<file path="src/rtl/apb_pkg.sv">
// apb_pkg: shared FSM state, bus width default and response encodings for the APB completer
package apb_pkg;
  localparam int DEF_WIDTH = 16;
  typedef enum logic [1:0] {IDLE, WAIT, DONE} state_e;
  localparam logic RESP_OKAY = 1'b0;
  localparam logic RESP_ERROR = 1'b1;
endpackage

</file>
<file path="src/rtl/apb_completer_regs.sv">
// apb_completer_regs: word storage with a read-only transfer counter in the top slot
module apb_completer_regs
  import apb_pkg::*;
#(
  parameter int WIDTH = DEF_WIDTH,
  parameter int DEPTH = 16
) (
  input  logic                     pclk,
  input  logic                     preset_n,
  input  logic                     we,
  input  logic [$clog2(DEPTH)-1:0] waddr,
  input  logic [WIDTH-1:0]         wdata,
  input  logic                     inc,
  input  logic [$clog2(DEPTH)-1:0] raddr,
  output logic [WIDTH-1:0]         rdata
);
  localparam int AW = $clog2(DEPTH);
  logic [WIDTH-1:0] mem_q [DEPTH];
  logic [WIDTH-1:0] mem_d [DEPTH];
  logic [WIDTH-1:0] cnt_q, cnt_d;
  // the top slot is never written; reads of it return the counter instead
  always_comb begin
    mem_d = mem_q;
    if (we && waddr != AW'(DEPTH - 1)) mem_d[waddr] = wdata;
    cnt_d = inc ? cnt_q + 1'b1 : cnt_q;
    rdata = raddr == AW'(DEPTH - 1) ? cnt_q : mem_q[raddr];
  end
  always_ff @(posedge pclk or negedge preset_n)
    if (!preset_n) begin
      for (int i = 0; i < DEPTH; i++) mem_q[i] <= '0;
      cnt_q <= '0;
    end else begin
      mem_q <= mem_d;
      cnt_q <= cnt_d;
    end
endmodule

</file>
<file path="src/rtl/apb_completer.sv">
// apb_completer: APB register completer with configurable wait states and registered response
module apb_completer
  import apb_pkg::*;
#(
  parameter int WIDTH       = DEF_WIDTH,
  parameter int DEPTH       = 16,
  parameter int WAIT_STATES = 0
) (
  input  logic             pclk,
  input  logic             preset_n,
  input  logic             psel,
  input  logic             penable,
  input  logic             pwrite,
  input  logic [WIDTH-1:0] paddr,
  input  logic [WIDTH-1:0] pwdata,
  output logic             pready,
  output logic [WIDTH-1:0] prdata,
  output logic             pslverr
);
  localparam int AW = $clog2(DEPTH);
  localparam logic [2:0] WAIT_LOAD = 3'(WAIT_STATES > 0 ? WAIT_STATES - 1 : 0);
  state_e state_q, state_d;
  logic [2:0] wait_q, wait_d;
  logic [WIDTH-1:0] addr_q, addr_d, wdata_q, wdata_d, prdata_q, prdata_d, rdata;
  logic write_q, write_d, pready_q, pready_d, pslverr_q, pslverr_d;
  logic setup, err, to_done, commit;
  // response is computed from the address about to be held, so zero wait states still lands one cycle after setup
  always_comb begin
    setup = state_q == IDLE && psel && !penable;
    addr_d = setup ? paddr : addr_q;
    write_d = setup ? pwrite : write_q;
    wdata_d = setup ? pwdata : wdata_q;
    err = addr_d >= WIDTH'(DEPTH) || (write_d && addr_d == WIDTH'(DEPTH - 1));
    state_d = state_q == IDLE ? (setup ? (WAIT_STATES > 0 ? WAIT : DONE) : IDLE)
            : state_q == WAIT ? (!psel ? IDLE : wait_q == 3'd0 ? DONE : WAIT)
            : IDLE;
    wait_d = setup ? WAIT_LOAD : (state_q == WAIT && wait_q != 3'd0) ? wait_q - 3'd1 : wait_q;
    to_done = state_d == DONE;
    pready_d = to_done;
    pslverr_d = (to_done && err) ? RESP_ERROR : RESP_OKAY;
    prdata_d = (to_done && !write_d && !err) ? rdata : '0;
    commit = state_q == DONE && psel && penable && pslverr_q == RESP_OKAY;
  end
  always_ff @(posedge pclk or negedge preset_n)
    if (!preset_n) begin
      state_q   <= IDLE;
      wait_q    <= '0;
      addr_q    <= '0;
      wdata_q   <= '0;
      write_q   <= 1'b0;
      pready_q  <= 1'b0;
      pslverr_q <= 1'b0;
      prdata_q  <= '0;
    end else begin
      state_q   <= state_d;
      wait_q    <= wait_d;
      addr_q    <= addr_d;
      wdata_q   <= wdata_d;
      write_q   <= write_d;
      pready_q  <= pready_d;
      pslverr_q <= pslverr_d;
      prdata_q  <= prdata_d;
    end
  apb_completer_regs #(.WIDTH(WIDTH), .DEPTH(DEPTH)) u_regs (
    .pclk     (pclk),
    .preset_n (preset_n),
    .we       (commit && write_q),
    .waddr    (addr_q[AW-1:0]),
    .wdata    (wdata_q),
    .inc      (commit),
    .raddr    (addr_d[AW-1:0]),
    .rdata    (rdata)
  );
  assign pready  = pready_q;
  assign pslverr = pslverr_q;
  assign prdata  = prdata_q;
endmodule

</file>
<file path="config.mk">
export PLATFORM = ihp-sg13g2
export DESIGN_NAME = apb_completer
export DESIGN_NICKNAME = d
export VERILOG_FILES = /design/src/rtl/apb_pkg.sv /design/src/rtl/apb_completer_regs.sv /design/src/rtl/apb_completer.sv
export SDC_FILE = /design/constraint.sdc
export NUM_CORES = 1
export LEC_CHECK = 0
export BUFFER_PORTS_ARGS = -buffer_cell sg13g2_buf_1
export CORE_MARGIN = 18
export CORE_UTILIZATION = 50
export CTS_CLUSTER_SIZE = 7
export DETAILED_ROUTE_END_ITERATION = 8
export GPL_TIMING_DRIVEN = 1
export PLACE_DENSITY = 0.69
export SYNTH_ARGS = -nofsm -noshare
export SYNTH_HDL_FRONTEND = slang
export SYNTH_SLANG_ARGS = --single-unit
</file>
<file path="constraint.sdc">
create_clock -name pclk -period 2.2 [get_ports pclk]
set_input_delay 0.44 -clock pclk [delete_from_list [all_inputs] [get_ports pclk]]
set_output_delay 0.44 -clock pclk [all_outputs]
set_load 0.005 [all_outputs]
</file>
==> run metrics, run 1 <==
startpoint types flip-flop; Vias approximately 9,400; Worst VDD drop roughly 7.6 mV; Area Growth Syn to Fin 12.5%; Post CTS Setup Buffer Count 0; top-count cell post-synth dfrbpq_1; Post-DRT Antenna Nets 0; mapped cell area between 20,000 and 30,000 sq um; Main synth FF type dfrbpq_1; htree depth 3; power density over the cells 504 nW/um^2; fraction of layout cells with a size suffix above 1 0.0988; GRT Util Overall 0.0966; share of the synthesized area in the top cell type 0.577; R2R depth 8; max incr delay on CP 0.48 ns; Hold WS slightly below 0.3 ns; WL final approximately 52,000 um; top cells by area, synth dfrbpq_1 58%, mux2_1 21%, mux4_1 3.3%; wl on Metal2 between 20,000 and 30,000 um; Ys Warns 1; vias in the first global route roughly 10,000; Root Buffer buf_8; CP arrival 2.20 ns; Slew Limit Fails 0; # Max-Cap Violations 0; Hold Path Cell Cnt 1; DRC Markers 0; clk_skew ~0.010 ns; leak pwr around 1.6 uW; Final setup viols 0; number of hold buffers added after cts 0; num ports 55; Worst EP required 2.40 ns; max-fanout violation count 0; CTS buffer count 54; commonest cells in the netlist 311 x dfrbpq_1, 303 x mux2_1, 56 x o21ai_1, 52 x nor2_1, 50 x buf_1; FILL cells 2,554; TritonCTS clock tree done; CORE AREA between 50,000 and 60,000 sq um; Critical-path top delay cell nor2_1; status finished, final reports clean; Seq/Total Area, Yosys 0.577; post-route minimum period about 2.0 ns; initial antenna violation count 0; clk sinks about 310; Well Taps 0; Worst Max-Slew Pin Slew roughly 0.6 ns; worst-case clock buffer depth 3; critical path class flip-flop to flip-flop; Metal4 WL post-DR ~1500 um; Final period util 0.908; Worst Setup End Kind flip-flop; Setup TNS 0 ns; largest net degree at the start of global routing 9; antenna cells 0; worst path cell trace nand2b_2, buf_1, nor2_2, nand2_1, or3_1, nor2_1, buf_2, mux2_1; Max Fclk between 500 and 600 MHz; post-synth top area cell dfrbpq_1; Final nets 1,351; post-synthesis cell count 1,119; worst-skew pair later-pin latency between 0.3 and 0.4 ns; number of vias per cell roughly 7.2; Finished Cell Area slightly below 30,000 sq um; grt total ovfl 0; Die Wd ~270 um; die area 70,600 sq um; syn_nets around 1,200; drt wl/cell just under 40 um; Final Hold Vio Count 0; area of the multi-input gates 9810 sq um; Avg Inst Size Synth 23.6 sq um; die height 266 um; register area approximately 15,000 sq um; Starting Density 0.507; RSZ-0062 raised after global routing no; first-pass GRT wire length 77,700 um; Synth Register Bits between 300 and 400; worst rel slew slack 0.763; Final Wtd Congestion ~0.48; Metal3 routed WL 24,500 um; HP Class flip-flop to flip-flop; Clk pin slew, worst setup/hold paths approximately 0.02 ns; # rows 60; placed cell area between 20,000 and 30,000 sq um; Synth cell types 41; IO buf count between 50 and 60; initial DRC count approximately 500; highest net fanout along the worst path 6; post-cts resize count 0; final core occ 0.571; total power of the final layout 15,000 uW; First-pass DRT Iterations 5; hpwl dp 38,200 um
placed cells by master (no fill, tap or decap), drive strengths merged:
cell type    n
dfrbpq     311
and3         2
or4          3
a21oi       33
a21o        11
nand2       29
nor4        29
or2         15
nand4       12
mux2       303
nand3       10
nor2b       11
and4         1
a22oi       13
or3          1
xnor2       10
mux4        23
buf        307
inv         24
nor2        56
nor3        11
o21ai       56
nand3b       6
a221oi      10
and2         9
xor2         6
nand2b      14
worst paths after layout:
check,endpoint,start,slack (ns)
max,u_regs.mem_q[204],state_q[0],0.20
min,u_regs.cnt_q[6],u_regs.cnt_q[6],0.29
min in group asynchronous,prdata[12],preset_n,0.68
max in group asynchronous,wdata_q[4],preset_n,0.99
max reg2reg,u_regs.mem_q[204],state_q[0],0.20
min reg2reg,u_regs.cnt_q[6],u_regs.cnt_q[6],0.29
registers in the layout, indices dropped and copies added (netlist names):
name          flops
state_q           1
wait_q            3
pslverr           1
wdata_q          16
write_q           1
u_regs.mem_q    240
addr_q           16
pready            1
prdata           16
u_regs.cnt_q     16
worst max-delay path, delay by kind of cell, from the launching register on:
family	cells	cell delay, ns
buf+inv	2	0.44
simple gates	5	1.04
flops	1	0.20
mux	1	0.19
power breakdown:
| group | total [uW] | internal [uW] | switching, uW |
|---|---|---|---|
| Combinational | 1380 | 663 | 716 |
| Sequential | 8380 | 8220 | 164 |
| Clock | 5190 | 3450 | 1730 |
cell type report:
type                       count  share of cell area
clock buffer                  57              0.0805
clock inverter                 1            0.000367
inverter                      23             0.00470
multi-input combinational    674               0.330
sequential                   311               0.513
timing repair buffer         250              0.0711
cells by family after synthesis:
| family | after synthesis | synth area share |
|---|---|---|
| AO/OA/AOI/OAI | 123 | 0.0471 |
| XOR/XNOR | 16 | 0.00880 |
| buffers and inverters | 134 | 0.0510 |
| flip-flops | 311 | 0.577 |
| AND/OR/NAND/NOR | 209 | 0.0741 |
| multiplexers | 326 | 0.242 |
layer usage:
metal   GRT usage  share of wire  vias to the layer above
Metal5          0        0.00035                        -
Metal2      0.223           0.50                     4568
Metal3      0.165           0.47                      192
Metal4    0.00421          0.029                        6
Metal1          -              -                     4652
metrics by stage:
stage	setup WS [ns]	std cells
after floorplan	0.520	1119
after global placement	0.00363	1258
after detailed placement	-0.0135	1258
after CTS	0.270	1316
after global routing	0.119	1316
final	0.203	1316
Power figures use the tool's default switching activity.
==> run 2: changes to the inputs <==
--- a/config.mk
+++ b/config.mk
@@ -6,6 +6,7 @@
 export NUM_CORES = 1
 export LEC_CHECK = 0
 export BUFFER_PORTS_ARGS = -buffer_cell sg13g2_buf_1
+export CORE_ASPECT_RATIO = 0.9
 export CORE_MARGIN = 18
 export CORE_UTILIZATION = 50
 export CTS_CLUSTER_SIZE = 7
==> run 2 against run 1 <==
Wire length decreased by 2.1%. Sequential share of layout area about the same. Critical path depth stayed put. Count of clock-buffer cells in the layout did not move. Via count down 1.4%. Clock power hardly changed. Final cell count increased by 0.46%. Worst setup slack improved by 0.16 ns. Largest power group unchanged. Highest routed layer unchanged.
==> run metrics, run 2 (synthesis results as in run 1) <==
status finished, final reports clean; Slew Limit Fails 0; worst-skew pair later-pin latency 0.32 ns; switch share 0.173; FILL cells 2,559; Setup TNS 0 ns; max incr delay on CP around 0.35 ns; Logic pwr share 0.093; Worst Max-Slew Pin Slew 0.439 ns; wl on Metal2 24,800 um; vias in the first global route just over 10,000; Final period util 0.835; area of the multi-input gates ~10000 sq um; number of vias per cell 7.02; Post-Layout Cell Count between 1,000 and 1,500; highest net fanout along the worst path 7; PnR worst setup slack between 0.3 and 0.4 ns; critical path class flip-flop to flip-flop; first-pass GRT wire length between 70,000 and 80,000 um; First-pass DRT Iterations 4; Final nets 1,357; worst-case clock buffer depth 3; number of hold buffers added after cts 0; FF-to-FF setup slack 0.36 ns; GRT Util Overall 0.0946; max-fanout violation count 0; total power of the final layout ~15,000 uW; hold path startpoint u_regs.cnt_q[14]; internal power 12,300 uW; Final Hold Vio Count 0; RSZ-0062 raised after global routing no; Root Buffer buf_8; Worst VDD drop roughly 11 mV; Biggest register u_regs.mem_q; worst path cell trace nand2b_2, buf_1, nor2_2, and2_1, nand3_1, or2_1, buf_2, mux2_1; antenna cells 0; terminus of the critical flop-to-flop path u_regs.mem_q[88]; Metal4 WL post-DR ~1200 um; die area ~70,000 sq um; grt total ovfl 0; Crit path buffers/inverters 2; initial DRC count ~550; Worst Setup End Kind flip-flop; delay-heaviest family, CP simple AND/OR/NAND/NOR gates; clk_skew around 0.011 ns; CTS buffer count 54; sequential power share 0.561; final core occ 0.570; post-route minimum period between 1.5 and 2 ns; Clk pin slew, worst setup/hold paths around 0.020 ns; Max Fclk approximately 540 MHz; max reg flops 240; initial antenna violation count 0; Well Taps 0; IO buf count 54; r2r startpoint state_q[0]; fraction of layout cells with a size suffix above 1 0.0946; num ports between 50 and 60; Vias between 9,000 and 10,000; HP Class flip-flop to flip-flop; R2R depth 8; CORE AREA between 50,000 and 60,000 sq um; power density over the cells around 500 nW/um^2; WL final a little over 50,000 um; drt wl/cell 38.3 um; # rows 57; DP Worst Slack about 0.095 ns; hold endpoint u_regs.cnt_q[14]; Starting Density 0.506; leak pwr around 1.6 uW; TritonCTS clock tree done; register area around 15,000 sq um; Metal3 routed WL ~25,000 um; largest net degree at the start of global routing 9; CP arrival around 2 ns; post-cts resize count 0; worst rel slew slack 0.825; Area Growth Syn to Fin 12.5%; Post CTS Setup Buffer Count 0; htree depth 3; DRC Markers 0; Die Wd 278 um; Post-DRT Antenna Nets 0; post-placement cell count around 1,300; Worst EP required roughly 2.4 ns; Final setup viols 0; clock power share 0.345; die height around 250 um; Final Wtd Congestion approximately 0.48; most frequent cells in the layout 311 x dfrbpq_1, 303 x mux2_1, 207 x buf_1; Critical-path top delay cell or2_1; Net Sw Power between 2000 and 3000 uW; commonest non-fill, non-tap cell in the layout dfrbpq_1; Hold Path Cell Cnt 1; clk sinks slightly above 300; startpoint types flip-flop; # Max-Cap Violations 0; hpwl dp around 38,000 um
## run 2: changes by cell type in the layout (fill, tap and decap cells not counted), sizes merged
cell	before	now
buf	307	313
## run 2: per-stage QoR
step / area, sq um / hold WS, ns
floorplan: 26400 / 0.255
global placement: 27300 / 0.284
detailed placement: 27300 / 0.287
CTS: 29700 / 0.273
global route: 29700 / 0.275
finish: 29700 / 0.293
## run 2: worst max-delay path by stage
stage / slack, ns / end / startpoint / depth (start not counted)
global placement: 0.10 / prdata[10] / paddr[14] / 9
global route: 0.18 / prdata[10] / wait_q[0] / 9
finish: 0.36 / u_regs.mem_q[88] / state_q[0] / 8
CTS: 0.39 / u_regs.mem_q[230] / state_q[0] / 8
floorplan: 0.52 / prdata[11] / penable / 10
detailed placement: 0.09 / prdata[5] / psel / 12
## run 2: power by group through the flow
stage / clock, uW / combinational (uW) / sequential [uW]
after CTS: 5160 / 1380 / 8390
after detailed placement: 0 / 1380 / 8450
after global routing: 5390 / 1500 / 8420
final: 5160 / 1390 / 8390
after global placement: 0 / 1360 / 8440
after floorplan: 0 / 1000 / 8370
## run 2: area by class of cell
class | count | share of cell area
Sequential cell | 311 | 0.513
Multi-Input combinational cell | 674 | 0.330
Clock buffer | 57 | 0.0805
Timing Repair Buffer | 256 | 0.0713
Inverter | 23 | 0.00470
Clock inverter | 1 | 0.000367
## run 2: per-layer routing
| metal | vias up | GRT usage | share of wire |
|---|---|---|---|
| Metal5 | - | 0 | 0.0010 |
| Metal3 | 167 | 0.167 | 0.49 |
| Metal1 | 4665 | - | - |
| Metal4 | 4 | 0.00382 | 0.024 |
| Metal2 | 4449 | 0.211 | 0.49 |
==> run 3: changes to the inputs <==
--- a/config.mk
+++ b/config.mk
@@ -5,6 +5,7 @@
 export SDC_FILE = /design/constraint.sdc
 export NUM_CORES = 1
 export LEC_CHECK = 0
+export ABC_AREA = 1
 export BUFFER_PORTS_ARGS = -buffer_cell sg13g2_buf_1
 export CORE_ASPECT_RATIO = 0.9
 export CORE_MARGIN = 18
==> constraint.sdc (replaced) <==
create_clock -name pclk -period 1.9 [get_ports pclk]
set_input_delay 0.38 -clock pclk [delete_from_list [all_inputs] [get_ports pclk]]
set_output_delay 0.38 -clock pclk [all_outputs]
set_load 0.005 [all_outputs]
==> run 3 against run 2 <==
Critical path depth increased by 6. Count of clock-buffer cells in the layout unchanged. Die area decreased by 0.26%. Non-clock buffer count increased by 134. Via count increased by 33%. Synthesized area decreased by 0.30%. Synthesized cell count increased by 44%. Flip-flop and latch count unchanged. Register-to-register slack got worse by 0.17 ns. First-iteration DRC count increased by 27%. Sequential power increased by 18%. Clock skew decreased by 0.0024 ns.
==> run metrics, run 3 <==
Vias ~12,000; commonest non-fill, non-tap cell in the layout dfrbpq_1; FILL cells about 2,600; RSZ-0062 raised after global routing no; terminus of the critical flop-to-flop path prdata[6]; # Max-Cap Violations 0; number of vias per cell between 6 and 7; r2r startpoint pready; mapped cell area roughly 26,000 sq um; Well Taps 0; top-count cell post-synth dfrbpq_1; clk_skew between 0.008 and 0.009 ns; die area approximately 70,000 sq um; Worst VDD drop just over 9 mV; R2R depth 14; number of hold buffers added after cts 0; Post-Layout Cell Count around 1,900; # rows 57; most frequent cells in the layout 311 x dfrbpq_1, 295 x nand2_1, 265 x o21ai_1; wl on Metal2 28,000 um; Metal3 routed WL approximately 27,000 um; CTS buffer count 54; num ports 55; Seq/Total Area, Yosys 0.579; status finished, final reports clean; largest net degree at the start of global routing 9; highest net fanout along the worst path 8; Synth cell types 25; first-pass GRT wire length roughly 87,000 um; FF-to-FF setup slack 0.20 ns; GRT Util Overall 0.104; First-pass DRT Iterations 5; power density over the cells 574 nW/um^2; WL final 56,100 um; worst-skew pair later-pin latency approximately 0.32 ns; clk sinks roughly 310; CP arrival between 1.5 and 2 ns; post-synth top area cell dfrbpq_1; Main synth FF type dfrbpq_1; worst-case clock buffer depth 3; post-placement cell count between 1,500 and 2,000; syn_nets 1,650; Worst Setup End Kind flip-flop; max incr delay on CP around 0.26 ns; Metal4 WL post-DR between 1000 and 1500 um; initial antenna violation count 0; Area Growth Syn to Fin 19.6%; Ys Warns 1; Final Wtd Congestion about 0.47; commonest cells in the netlist 311 x dfrbpq_1, 295 x nand2_1, 265 x o21ai_1, 182 x nand2b_1, 141 x nand3_1; critical path class flip-flop to flip-flop; Post-DRT Antenna Nets 0; TritonCTS clock tree done; Biggest register u_regs.mem_q; DRC Markers 0; HP Class input pin to flip-flop; max reg flops 240; Slew Limit Fails 0; Post CTS Setup Buffer Count 0; post-synthesis cell count 1,613; Final Hold Vio Count 0; leak pwr ~1.5 uW; Avg Inst Size Synth roughly 16 sq um; CORE AREA ~52,000 sq um; drt wl/cell just under 30 um; final core occ 0.605; htree depth 3; Root Buffer buf_8; Synth Register Bits 311; Final setup viols 0; worst rel slew slack 0.876; antenna cells 0; hpwl dp 42,600 um; Final period util 0.896; vias in the first global route 12,800; hold path startpoint pwdata[3]; Die Wd around 280 um; worst path cell trace nor2_1, nand2_2, buf_8, nand2_1, o21ai_1, inv_1, nand2_2, nor3_1, buf_8, buf_1, nand2_1, nand4_1, buf_2, a21oi_1; share of the synthesized area in the top cell type 0.579; startpoint types flip-flop; initial DRC count between 700 and 800; max-fanout violation count 0; top cells by area, synth dfrbpq_1 58%, o21ai_1 9.1%, nand2_1 8.1%; post-cts resize count 0; Final nets approximately 2,000; grt total ovfl 0; hold endpoint wdata_q[3]; Critical-path top delay cell nor3_1; Max Fclk 587 MHz; Hold Path Cell Cnt 3; Clk pin slew, worst setup/hold paths approximately 0.03 ns; Starting Density 0.506; Worst EP required approximately 2.1 ns; IO buf count 54; die height 254 um; Worst Max-Slew Pin Slew between 0.3 and 0.4 ns; post-route minimum period ~1.7 ns; fraction of layout cells with a size suffix above 1 0.107
[run 3: cell count changes after synthesis, sizes merged, moves of 15 or more]
cell    delta
o21ai    +209
nand3    +131
a21oi     +44
mux2     -303
nand2    +274
or2       -15
mux4      -23
nand2b   +168
nor4      -24
inv       +58
[run 3: per-layer routing]
layer,vias up,GRT usage,share of wire
Metal1,6245,-,-
Metal2,5879,0.243,0.50
Metal4,2,0.000243,0.025
Metal5,-,0,0.00043
Metal3,249,0.180,0.48
[run 3: critical path: cells and delay by family (launching register included)]
family / cells / cell delay, ns
compound gates: 2 / 0.10
buf+inv: 5 / 0.61
flops: 1 / 0.19
simple gates: 7 / 0.67
[run 3: cells by family after synthesis]
kind of cell / after synthesis / synth area share
flops: 311 / 0.579
compound gates: 359 / 0.127
buf+inv: 200 / 0.0555
simple gates: 729 / 0.231
xor+xnor: 14 / 0.00772
[run 3: cell type report]
class / instances / area (sq um) / area share
Multi-Input combinational cell: 1102 / 9610 / 0.305
Clock buffer: 57 / 2390 / 0.0759
Timing Repair Buffer: 390 / 3780 / 0.120
Sequential cell: 311 / 15200 / 0.484
Inverter: 81 / 446 / 0.0142
Clock inverter: 1 / 10.9 / 0.000346
[run 3: worst max path at each step]
stage / start / to / slack, ns / cells after the start
floorplan: psel / prdata[10] / 0.27 / 11
global placement: psel / prdata[10] / -0.04 / 15
detailed placement: psel / prdata[6] / -0.06 / 16
CTS: pready / prdata[10] / 0.20 / 13
global route: pready / prdata[0] / 0.06 / 12
finish: pready / prdata[6] / 0.20 / 14
[run 3: stage by stage]
stage / total power (uW) / hold WS (ns) / TNS (ns) / cell area, sq um / setup slack [ns]
after floorplan: 11200 / 0.257 / 0 / 26300 / 0.274
after global placement: 12000 / 0.269 / -0.0771 / 29100 / -0.0384
after detailed placement: 12100 / 0.275 / -0.365 / 29100 / -0.0564
after CTS: 18000 / 0.204 / 0 / 31500 / 0.201
after global routing: 18600 / 0.202 / 0 / 31500 / 0.0610
final: 18100 / 0.237 / 0 / 31500 / 0.197
[run 3: report_power, final]
| group | total (uW) | switching (uW) | internal (uW) |
|---|---|---|---|
| clock network | 6000 | 2000 | 4000 |
| registers | 9920 | 208 | 9710 |
| logic | 2140 | 1270 | 874 |
| total | 18100 | 3480 | 14600 |
